### src/rtl/acc_pkg.sv
`default_nettype none
// ============================================================================
// Module : acc_pkg
// Brief  : Shared types for the accelerator offload path (predecoder + offload stage).
// Rev    : 1.0
// ============================================================================
package acc_pkg;

    localparam int ACC_NUM_RSP    = 4;
    localparam int ACC_DATA_WIDTH = 32;
    localparam int ACC_ADDR_W     = (ACC_NUM_RSP > 1) ? $clog2(ACC_NUM_RSP) : 1;

    typedef struct packed {
        logic [31:0] q_instr_data;
    } acc_prd_req_t;

    typedef struct packed {
        logic       p_accept;
        logic [1:0] p_writeback;
        logic [2:0] p_use_rs;
    } acc_prd_rsp_t;

    typedef enum logic [1:0] {
        IDLE     = 2'd0,
        DECODE   = 2'd1,
        OPERANDS = 2'd2,
        ISSUE    = 2'd3
    } acc_offload_state_e;

    typedef struct packed {
        logic [ACC_ADDR_W-1:0]               addr;
        logic [31:0]                         instr_data;
        logic [2:0][ACC_DATA_WIDTH-1:0]      rs;
    } acc_offload_req_t;

endpackage
`default_nettype wire

### src/rtl/acc_prd_select.sv
`default_nettype none
// ============================================================================
// Module : acc_prd_select
// Brief  : Picks the lowest-index predecoder response with p_accept set.
// Rev    : 1.0
// ============================================================================
module acc_prd_select
    import acc_pkg::*;
#(
    parameter int NUM_RSP = ACC_NUM_RSP,
    parameter int IDX_W   = (NUM_RSP > 1) ? $clog2(NUM_RSP) : 1
) (
    input  acc_prd_rsp_t [NUM_RSP-1:0] i_rsp,
    output logic                       o_hit,
    output logic [IDX_W-1:0]           o_index,
    output acc_prd_rsp_t               o_rsp
);

    // Scan from the top down so the lowest accepting index is written last.
    always_comb begin
        o_hit   = 1'b0;
        o_index = '0;
        o_rsp   = '0;
        for (int i = NUM_RSP - 1; i >= 0; i--) begin
            if (i_rsp[i].p_accept) begin
                o_hit   = 1'b1;
                o_index = IDX_W'(i);
                o_rsp   = i_rsp[i];
            end
        end
    end

endmodule
`default_nettype wire

### src/rtl/acc_offload_stage.sv
`default_nettype none
// ============================================================================
// Module : acc_offload_stage
// Brief  : Broadcasts a core instruction to predecoders, gathers operands and
//          issues the routed request; bounds in-flight writebacks.
// Rev    : 1.0
// ============================================================================
module acc_offload_stage
    import acc_pkg::*;
#(
    parameter int NUM_RSP         = ACC_NUM_RSP,
    parameter int DATA_WIDTH      = ACC_DATA_WIDTH,
    parameter int MAX_OUTSTANDING = 4,
    parameter int ADDR_W          = (NUM_RSP > 1) ? $clog2(NUM_RSP) : 1,
    parameter int CNT_W           = $clog2(MAX_OUTSTANDING + 1)
) (
    input  logic                        clk_i,
    input  logic                        rst_i,
    input  logic                        core_req_valid_i,
    output logic                        core_req_ready_o,
    input  logic [31:0]                 core_instr_i,
    input  logic [3*DATA_WIDTH-1:0]     core_rs_i,
    input  logic [2:0]                  core_rs_valid_i,
    output logic                        core_ack_valid_o,
    output logic                        core_ack_accept_o,
    output logic [1:0]                  core_ack_writeback_o,
    output acc_prd_req_t                prd_req_o,
    input  acc_prd_rsp_t [NUM_RSP-1:0]  prd_rsp_i,
    output logic                        acc_req_valid_o,
    input  logic                        acc_req_ready_i,
    output logic [ADDR_W-1:0]           acc_req_addr_o,
    output logic [31:0]                 acc_req_instr_o,
    output logic [3*DATA_WIDTH-1:0]     acc_req_rs_o,
    input  logic                        wb_done_i,
    output logic [CNT_W-1:0]            outstanding_o
);

    localparam logic [CNT_W-1:0] C_MAX_OUT = CNT_W'(MAX_OUTSTANDING);

    acc_offload_state_e r_state;
    acc_offload_req_t   r_req;
    acc_prd_req_t       r_prd_req;
    logic [1:0]         r_wb;
    logic [2:0]         r_use;
    logic [2:0]         r_got;
    logic [CNT_W-1:0]   r_cnt;

    logic               w_hit;
    logic [ADDR_W-1:0]  w_sel_idx;
    acc_prd_rsp_t       w_sel_rsp;
    logic               w_accept;
    logic               w_hs;
    logic [2:0]         w_cap;
    logic               w_ops_done;
    logic               w_inc;
    logic               w_dec;

    acc_prd_select #(
        .NUM_RSP (NUM_RSP),
        .IDX_W   (ADDR_W)
    ) u_select (
        .i_rsp   (prd_rsp_i),
        .o_hit   (w_hit),
        .o_index (w_sel_idx),
        .o_rsp   (w_sel_rsp)
    );

    assign w_accept   = w_hit & w_sel_rsp.p_accept;
    assign w_hs       = (r_state == ISSUE) & acc_req_ready_i;
    assign w_cap      = (r_state == OPERANDS) ? (r_use & ~r_got & core_rs_valid_i) : 3'b000;
    assign w_ops_done = (((r_got | w_cap) & r_use) == r_use);
    assign w_inc      = w_hs & (r_wb != 2'b00);
    assign w_dec      = wb_done_i & (r_cnt != '0);

    // Ready depends only on state and count, never on the interconnect ready.
    assign core_req_ready_o     = (r_state == IDLE) & (r_cnt < C_MAX_OUT);
    assign core_ack_valid_o     = ((r_state == DECODE) & ~w_accept) | w_hs;
    assign core_ack_accept_o    = w_hs;
    assign core_ack_writeback_o = w_hs ? r_wb : 2'b00;
    assign prd_req_o            = r_prd_req;
    assign acc_req_valid_o      = (r_state == ISSUE);
    assign acc_req_addr_o       = r_req.addr;
    assign acc_req_instr_o      = r_req.instr_data;
    assign acc_req_rs_o         = r_req.rs;
    assign outstanding_o        = r_cnt;

    always_ff @(posedge clk_i) begin
        if (rst_i) begin
            r_state   <= IDLE;
            r_req     <= '0;
            r_prd_req <= '0;
            r_wb      <= 2'b00;
            r_use     <= 3'b000;
            r_got     <= 3'b000;
        end else begin
            r_prd_req <= '0;
            case (r_state)
                IDLE: begin
                    if (core_req_valid_i && core_req_ready_o) begin
                        r_req.instr_data       <= core_instr_i;
                        r_prd_req.q_instr_data <= core_instr_i;
                        r_state                <= DECODE;
                    end
                end
                DECODE: begin
                    if (w_accept) begin
                        r_req.addr <= w_sel_idx;
                        r_req.rs   <= '0;
                        r_wb       <= w_sel_rsp.p_writeback;
                        r_use      <= w_sel_rsp.p_use_rs;
                        r_got      <= 3'b000;
                        r_state    <= OPERANDS;
                    end else begin
                        r_state <= IDLE;
                    end
                end
                OPERANDS: begin
                    for (int i = 0; i < 3; i++) begin
                        if (w_cap[i]) begin
                            r_req.rs[i] <= core_rs_i[i*DATA_WIDTH +: DATA_WIDTH];
                        end
                    end
                    r_got <= r_got | w_cap;
                    if (w_ops_done) begin
                        r_state <= ISSUE;
                    end
                end
                ISSUE: begin
                    if (acc_req_ready_i) begin
                        r_state <= IDLE;
                    end
                end
                default: r_state <= IDLE;
            endcase
        end
    end

    always_ff @(posedge clk_i) begin
        if (rst_i) begin
            r_cnt <= '0;
        end else if (w_inc && !w_dec) begin
            r_cnt <= r_cnt + CNT_W'(1);
        end else if (!w_inc && w_dec) begin
            r_cnt <= r_cnt - CNT_W'(1);
        end
    end

    // A writeback completion with nothing in flight indicates a protocol error upstream.
    a_wb_underflow: assert property (@(posedge clk_i) disable iff (rst_i)
        !(wb_done_i && (r_cnt == '0)));

endmodule
`default_nettype wire

### config.mk
export PLATFORM = asap7
export DESIGN_NAME = acc_offload_stage
export DESIGN_NICKNAME = d
export VERILOG_FILES = /design/src/rtl/acc_pkg.sv /design/src/rtl/acc_prd_select.sv /design/src/rtl/acc_offload_stage.sv
export SDC_FILE = /design/constraint.sdc
export NUM_CORES = 1
export LEC_CHECK = 0
export BUFFER_PORTS_ARGS = -buffer_cell BUFx2_ASAP7_75t_R
export CAP_MARGIN = 20
export CORE_MARGIN = 2
export CORE_UTILIZATION = 50
export CORNER = BC
export DETAILED_ROUTE_END_ITERATION = 8
export PLACE_DENSITY = 0.82
export SETUP_SLACK_MARGIN = 10.0
export SKIP_CTS_REPAIR_TIMING = 1
export SLEW_MARGIN = 30
export SYNTH_ARGS = -nofsm -noshare
export SYNTH_HDL_FRONTEND = slang
export SYNTH_SLANG_ARGS = --single-unit
export TNS_END_PERCENT = 20
### constraint.sdc
# times in ps, capacitances in fF
create_clock -name clk_i -period 265 [get_ports clk_i]
set_input_delay 66.25 -clock clk_i [delete_from_list [all_inputs] [get_ports clk_i]]
set_output_delay 66.25 -clock clk_i [all_outputs]
set_load 5 [all_outputs]
==> results.md, run 1 <==
- Number of cells produced by synthesis: 850
- Core area: 207.1 um2
- VDD IR-drop max: 6.800 mV
- Area of all sequential standard cells: 51.06 um2
- Data required, critical path: 199 ps
- Path category of the worst min-delay check: input port to register
- Top fanout value on the critical path: 7
- Number of sinks driven by the clock tree: 175
- Post-synthesis sequential area ratio: 0.4835
- Synthesized netlist net count: 1,010
- Starting Density: 0.5096
- Most instantiated flip-flop cell in the synthesis netlist: DFFHQNx1
- Source-to-sink clock delay at the later pin of the worst-skew pair: 64 ps
- Io pins: 331
- Buffer levels on the longest clock path: 2
- Count of synthesis-stage warnings from yosys: 1
- Clock transition at path regs: 16 ps
- Leakage: 89.63 nW
- Min cycle time layout: between 200 and 250 ps
- Number of failing hold endpoints at the final stage: 0
- Chip Width: 18.53 um
- Average wire length per cell after detail routing: approximately 2.2 um
- Sw Pwr: 0.0007604 W
- Most frequent standard cell in the layout excluding fill and tap cells: BUFx2
- Number of input and output port buffers inserted: 330
- Final Slew Violations: 0
- End-of-flow core utilization: 0.6686
- Worst Tran Pin Value: around 180 ps
- Maximum number of pins on one net before global-route repair: 88
- Overflow left after global routing: 0
- H-tree levels: 4
- WL final: 2802 um
- Global-route wire length before repair: ~4100 um
- Antenna violation net count after detailed routing: 0
- CTS buffer count: 17
- Nets: 1,330
- Fraction of registers with async set or reset after synthesis: 0
- Share of cells above drive strength 1: 0.4497
- Setup Crit Path Kind: register to output pin
- Post-synthesis sequential element count: around 180
- Die area: roughly 340 um2
- Worst setup SP type: register
- Total internal power: 0.001696 W
- Max-cap violation count: 0
- CP Data Arrival Time: 183 ps
- Clock Skew: 4.818 ps
- TritonCTS clock tree: built
- Netlist Area Pre-Place: 105.5 um2
- Number of design-rule violations left by the first detailed-router iteration: 237
- Worst-case headroom to the max-slew limit: 0.4423
- Share of total power in sequential cells: 0.437
- Vias in the first global route: around 7,500
- Power density over cell area: 17,740 mW/mm2
- Die height: 18.53 um
- Diode count: 0
- Global-route total usage across every layer: 0.09384
- Leading cell types in the layout, fill and taps excluded: 328 x BUFx2, 182 x INVx1, 173 x DFFHQNx1, 133 x AND3x1, 105 x OA21x2
- Detailed-route via count: 8,272
- Total Neg Setup Slack: 0 ps
- Dpl hpwl: 2211 um
- Setup repair after global routing missed its margin: yes
- Count of endpoints failing setup in the final report: 0
- Clk pwr share: 0.395
- Number of detailed-routing iterations run before antenna repair: 4
- Number of vias per cell after detailed routing: 6.417
- Post-synthesis cell type count: 29
- Top-area cell type share of the netlist area: 0.4835
- Number of remaining DRC errors: 0
- Run status: complete, no violations
- Highest clock rate: 4.007 GHz
- Synthesized area per cell: about 0.12 um2
- Worst setup EP type: output pin
- Area of the multi-input gates: 41.32 um2
- Relative area change from synthesis to final layout: 31.19%
- CTS root buffer: BUFx4
- GPL Wtd Cong: ~0.58
- Most area-hungry cell type in the Yosys netlist: DFFHQNx1
- Dpl ws: 26.12 ps
- Final worst path period share: 0.9418
- Net Sw Frac: 0.3095
- Largest cells by area after synthesis: DFFHQNx1 48%, AND3x1 11%, OA21x2 10%
- Smallest setup slack after layout: 15.41 ps
- Number of cell rows: 53
- Fillers: 1,020
- Comb power frac: 0.168
- Design Power: 0.002457 W
registers in the layout, summed over array words and instances, names as in the netlist:
register / cells
acc_req_rs_o: 96
acc_req_instr_o: 32
prd_req_o: 32
outstanding_o: 3
r_got: 3
r_use: 3
acc_req_addr_o: 2
r_state: 2
r_wb: 2
final timing paths:
path                                   start                              end  slack, ps  cells past startpoint
min reg2reg  acc_req_instr_o[5]$_SDFFE_PP0P_  acc_req_instr_o[5]$_SDFFE_PP0P_         45                      2
min                          core_instr_i[1]          prd_req_o[1]$_SDFF_PP0_         11                      2
max                  r_state[1]$_SDFFE_PP0P_                 core_ack_valid_o         15                      4
max reg2reg          r_state[1]$_SDFFE_PP0P_    acc_req_rs_o[79]$_SDFFE_PP0P_         31                      8
layer usage:
metal,up-vias,wire [um],GRT usage,share of wire
M3,642,1102,0.1565,0.39
M6,2,0,0,0
M4,205,429,0.06366,0.15
M1,3320,-,-,-
M5,2,285,0.05998,0.10
M7,-,1,0,0.00036
M2,4101,983,0.1895,0.35
stage by stage:
step	instance area, um2	hold slack [ps]	instances
6_report	138.5	11.50	1289
5_1_grt	138.5	6.415	1289
4_1_cts	137.3	9.449	1280
3_5_place_dp	129.9	44.58	1248
3_3_place_gp	129.9	44.57	1248
2_1_floorplan	105.5	45.99	850
final cells by class:
type                    instances  area share
clock buffers                  18     0.02748
well taps                     106     0.02232
inverters                     185     0.05876
multi-input cells             433      0.2984
repair buffers                358      0.1984
flip-flops and latches        175      0.3687
clock inverters                14     0.02590
power groups by stage:
| stage | Clock (W) | Sequential [W] | Combinational [W] |
|---|---|---|---|
| 2_1_floorplan | 0 | 0.00110 | 0.000310 |
| 4_1_cts | 0.000975 | 0.00108 | 0.000401 |
| 5_1_grt | 0.00100 | 0.00107 | 0.000430 |
| 3_5_place_dp | 0 | 0.00111 | 0.000399 |
| 3_3_place_gp | 0 | 0.00111 | 0.000397 |
| 6_report | 0.000970 | 0.00107 | 0.000413 |
cell families after synthesis:
kind of cell,Yosys count,synth area share
AND/OR/NAND/NOR,266,0.2241
buffers and inverters,242,0.1278
flip-flops,175,0.4835
AO/OA/AOI/OAI,166,0.1631
XOR/XNOR,1,0.001520
Yosys cell counts (2+ instances only):
library cell and n:
OR4x1 3, AO221x2 4, OAI21x1 2, BUFx2 33
OR2x4 2, DFFHQNx1 175, BUFx6f 15, OR3x1 3
INVx1 184, AO221x1 6, AOI211x1 2, OA21x2 105
NOR2x1 101, AO21x1 37, AND2x2 8, AND3x1 134
OA211x2 9, AND5x1 4, OR2x2 4, BUFx3 9
NAND2x1 2
critical path, stage by stage, from the launching register on:
cell      delay, ps
DFFHQNx2         54
NOR2x2           16
AND2x4           17
AO21x1           16
BUFx3            17
Power figures use the tool's default switching activity.
==> run 2: changes to the inputs <==
--- a/constraint.sdc
+++ b/constraint.sdc
@@ -3,3 +3,3 @@
 set_input_delay 66.25 -clock clk_i [delete_from_list [all_inputs] [get_ports clk_i]]
 set_output_delay 66.25 -clock clk_i [all_outputs]
-set_load 5 [all_outputs]
+set_load 1 [all_outputs]
==> run 2 against run 1 <==
Maximum frequency rose by 0.51%. Flip-flop and latch count unchanged. First-iteration DRC count down 2.5%. Die area unchanged. Critical path depth did not move. Global-route usage did not move.
==> results.md, run 2 (same netlist as run 1, synthesis figures left out) <==
- Chip Width: roughly 19 um
- Total Neg Setup Slack: 0 ps
- Worst r2r dst: acc_req_instr_o[20]$_SDFFE_PP0P_
- Nets: 1,328
- Number of design-rule violations left by the first detailed-router iteration: 231
- Comb power frac: 0.148
- Clk pwr share: 0.404
- Setup repair after global routing missed its margin: yes
- Number of input and output port buffers inserted: 330
- Maximum number of pins on one net before global-route repair: 88
- CTS root buffer: BUFx4
- Busiest metal layer after global routing: M2
- Number of remaining DRC errors: 0
- Total internal power: roughly 0.0017 W
- Io pins: 331
- Top fanout value on the critical path: 6
- Data required, critical path: 199 ps
- Source-to-sink clock delay at the later pin of the worst-skew pair: 64 ps
- Setup Crit Path Kind: register to output pin
- Highest clock rate: between 4 and 5 GHz
- Min cycle time layout: 248.3 ps
- Vias in the first global route: 7,484
- Number of failing hold endpoints at the final stage: 0
- Final worst path period share: 0.9371
- Power density over cell area: 17,370 mW/mm2
- Starting Density: 0.5096
- Count of endpoints failing setup in the final report: 0
- M3 usage in global routing: 0.1565
- Number of detailed-routing iterations run before antenna repair: 4
- Worst setup SP type: register
- Cell count of the worst hold path: 2
- Max FFs per register: 96
- Run status: complete, no violations
- Die area: 343.3 um2
- Startpoint of the most critical register-to-register path: r_state[0]$_SDFFE_PP0P_
- Dpl ws: 26.12 ps
- Clock transition at path regs: ~16 ps
- CTS buffer count: 17
- Dpl hpwl: 2211 um
- End-of-flow core utilization: 0.6669
- Hold Path End: prd_req_o[1]$_SDFF_PP0_
- Min-Delay Startpoint: core_instr_i[1]
- WL final: 2795 um
- Leading cell types in the layout, fill and taps excluded: 329 x BUFx2, 182 x INVx1, 173 x DFFHQNx1, 133 x AND3x1, 105 x OA21x2
- Die height: 18.53 um
- Share of total power in sequential cells: 0.448
- Number of vias per cell after detailed routing: 6.443
- Relative area change from synthesis to final layout: 30.85%
- M2 usage in global routing: 0.1895
- Path category of the worst min-delay check: input port to register
- Leakage: 89.14 nW
- Average wire length per cell after detail routing: 2.172 um
- Net Sw Frac: 0.2946
- Final Slew Violations: 0
- Max-cap violation count: 0
- Antenna violation net count after detailed routing: 0
- Sw Pwr: 0.0007067 W
- M4 track utilization from global routing: 0.06366
- Share of cells above drive strength 1: 0.4488
- GPL Wtd Cong: slightly below 0.6
- TritonCTS clock tree: built
- Reg2Reg Setup Slack: 37 ps
- Global-route total usage across every layer: 0.09384
- Detailed-route via count: 8,292
- Global-route wire length before repair: 4074 um
- Buffer levels on the longest clock path: 2
- Overflow left after global routing: 0
- Most frequent standard cell in the layout excluding fill and tap cells: BUFx2
- Worst Tran Pin Value: 178.5 ps
- CP Data Arrival Time: 182 ps
- Number of sinks driven by the clock tree: 175
- H-tree levels: 4
- Diode count: 0
- Depth of the worst register-to-register path: 7
- Clock Skew: 5.388 ps
- VDD IR-drop max: between 6 and 7 mV
- Smallest setup slack after layout: 16.67 ps
- Worst Hold Margin: about 11 ps
- Worst setup EP type: output pin
- Number of cell rows: between 50 and 60
- Worst-case headroom to the max-slew limit: 0.4422
- Core area: 207.1 um2
## run 2: area by class of cell
| type | instances | area, um2 |
|---|---|---|
| clock inverter | 14 | 3.587 |
| fill | 1026 | 68.99 |
| tap | 106 | 3.091 |
| timing repair buffer | 356 | 27.22 |
| multi-input combinational | 433 | 41.20 |
| sequential | 175 | 51.06 |
| inverter | 185 | 8.136 |
| clock buffer | 18 | 3.805 |
## run 2: how the worst max path moves through the flow
stage	to	startpoint	slack [ps]
detailed placement	acc_req_rs_o[21]$_SDFFE_PP0P_	prd_rsp_i[5]	26
floorplan	acc_req_rs_o[65]$_SDFFE_PP0P_	prd_rsp_i[11]	44
finish	core_req_ready_o	r_state[0]$_SDFFE_PP0P_	17
global placement	acc_req_rs_o[9]$_SDFFE_PP0P_	prd_rsp_i[5]	29
global route	core_ack_valid_o	r_state[0]$_SDFFE_PP0P_	8
CTS	core_ack_valid_o	r_state[0]$_SDFFE_PP0P_	-11
## run 2: layer usage
| layer | vias to the layer above | routed length (um) |
|---|---|---|
| M7 | - | 1 |
| M6 | 2 | 0 |
| M5 | 2 | 287 |
| M4 | 209 | 436 |
| M3 | 672 | 1099 |
| M2 | 4091 | 971 |
| M1 | 3316 | - |
## run 2: power groups by stage
stage | Combinational [W] | Sequential (W) | Clock [W]
after floorplan | 0.000258 | 0.00110 | 0
after global placement | 0.000344 | 0.00111 | 0
after detailed placement | 0.000346 | 0.00111 | 0
after CTS | 0.000347 | 0.00108 | 0.000975
after global routing | 0.000373 | 0.00107 | 0.00100
final | 0.000356 | 0.00107 | 0.000969
## run 2: per-stage QoR
stage | instance area (um2) | instances | total power [W]
after floorplan | 105.5 | 850 | 0.001362
after global placement | 129.9 | 1248 | 0.001453
after detailed placement | 129.9 | 1248 | 0.001455
after CTS | 137.3 | 1280 | 0.002398
after global routing | 138.1 | 1287 | 0.002452
final | 138.1 | 1287 | 0.002399
## run 2: critical path, cell delays in order (launching register included)
cell and delay (ps):
DFFHQNx2 55, BUFx3 20, BUFx3 14, AND3x4 17, BUFx3 13
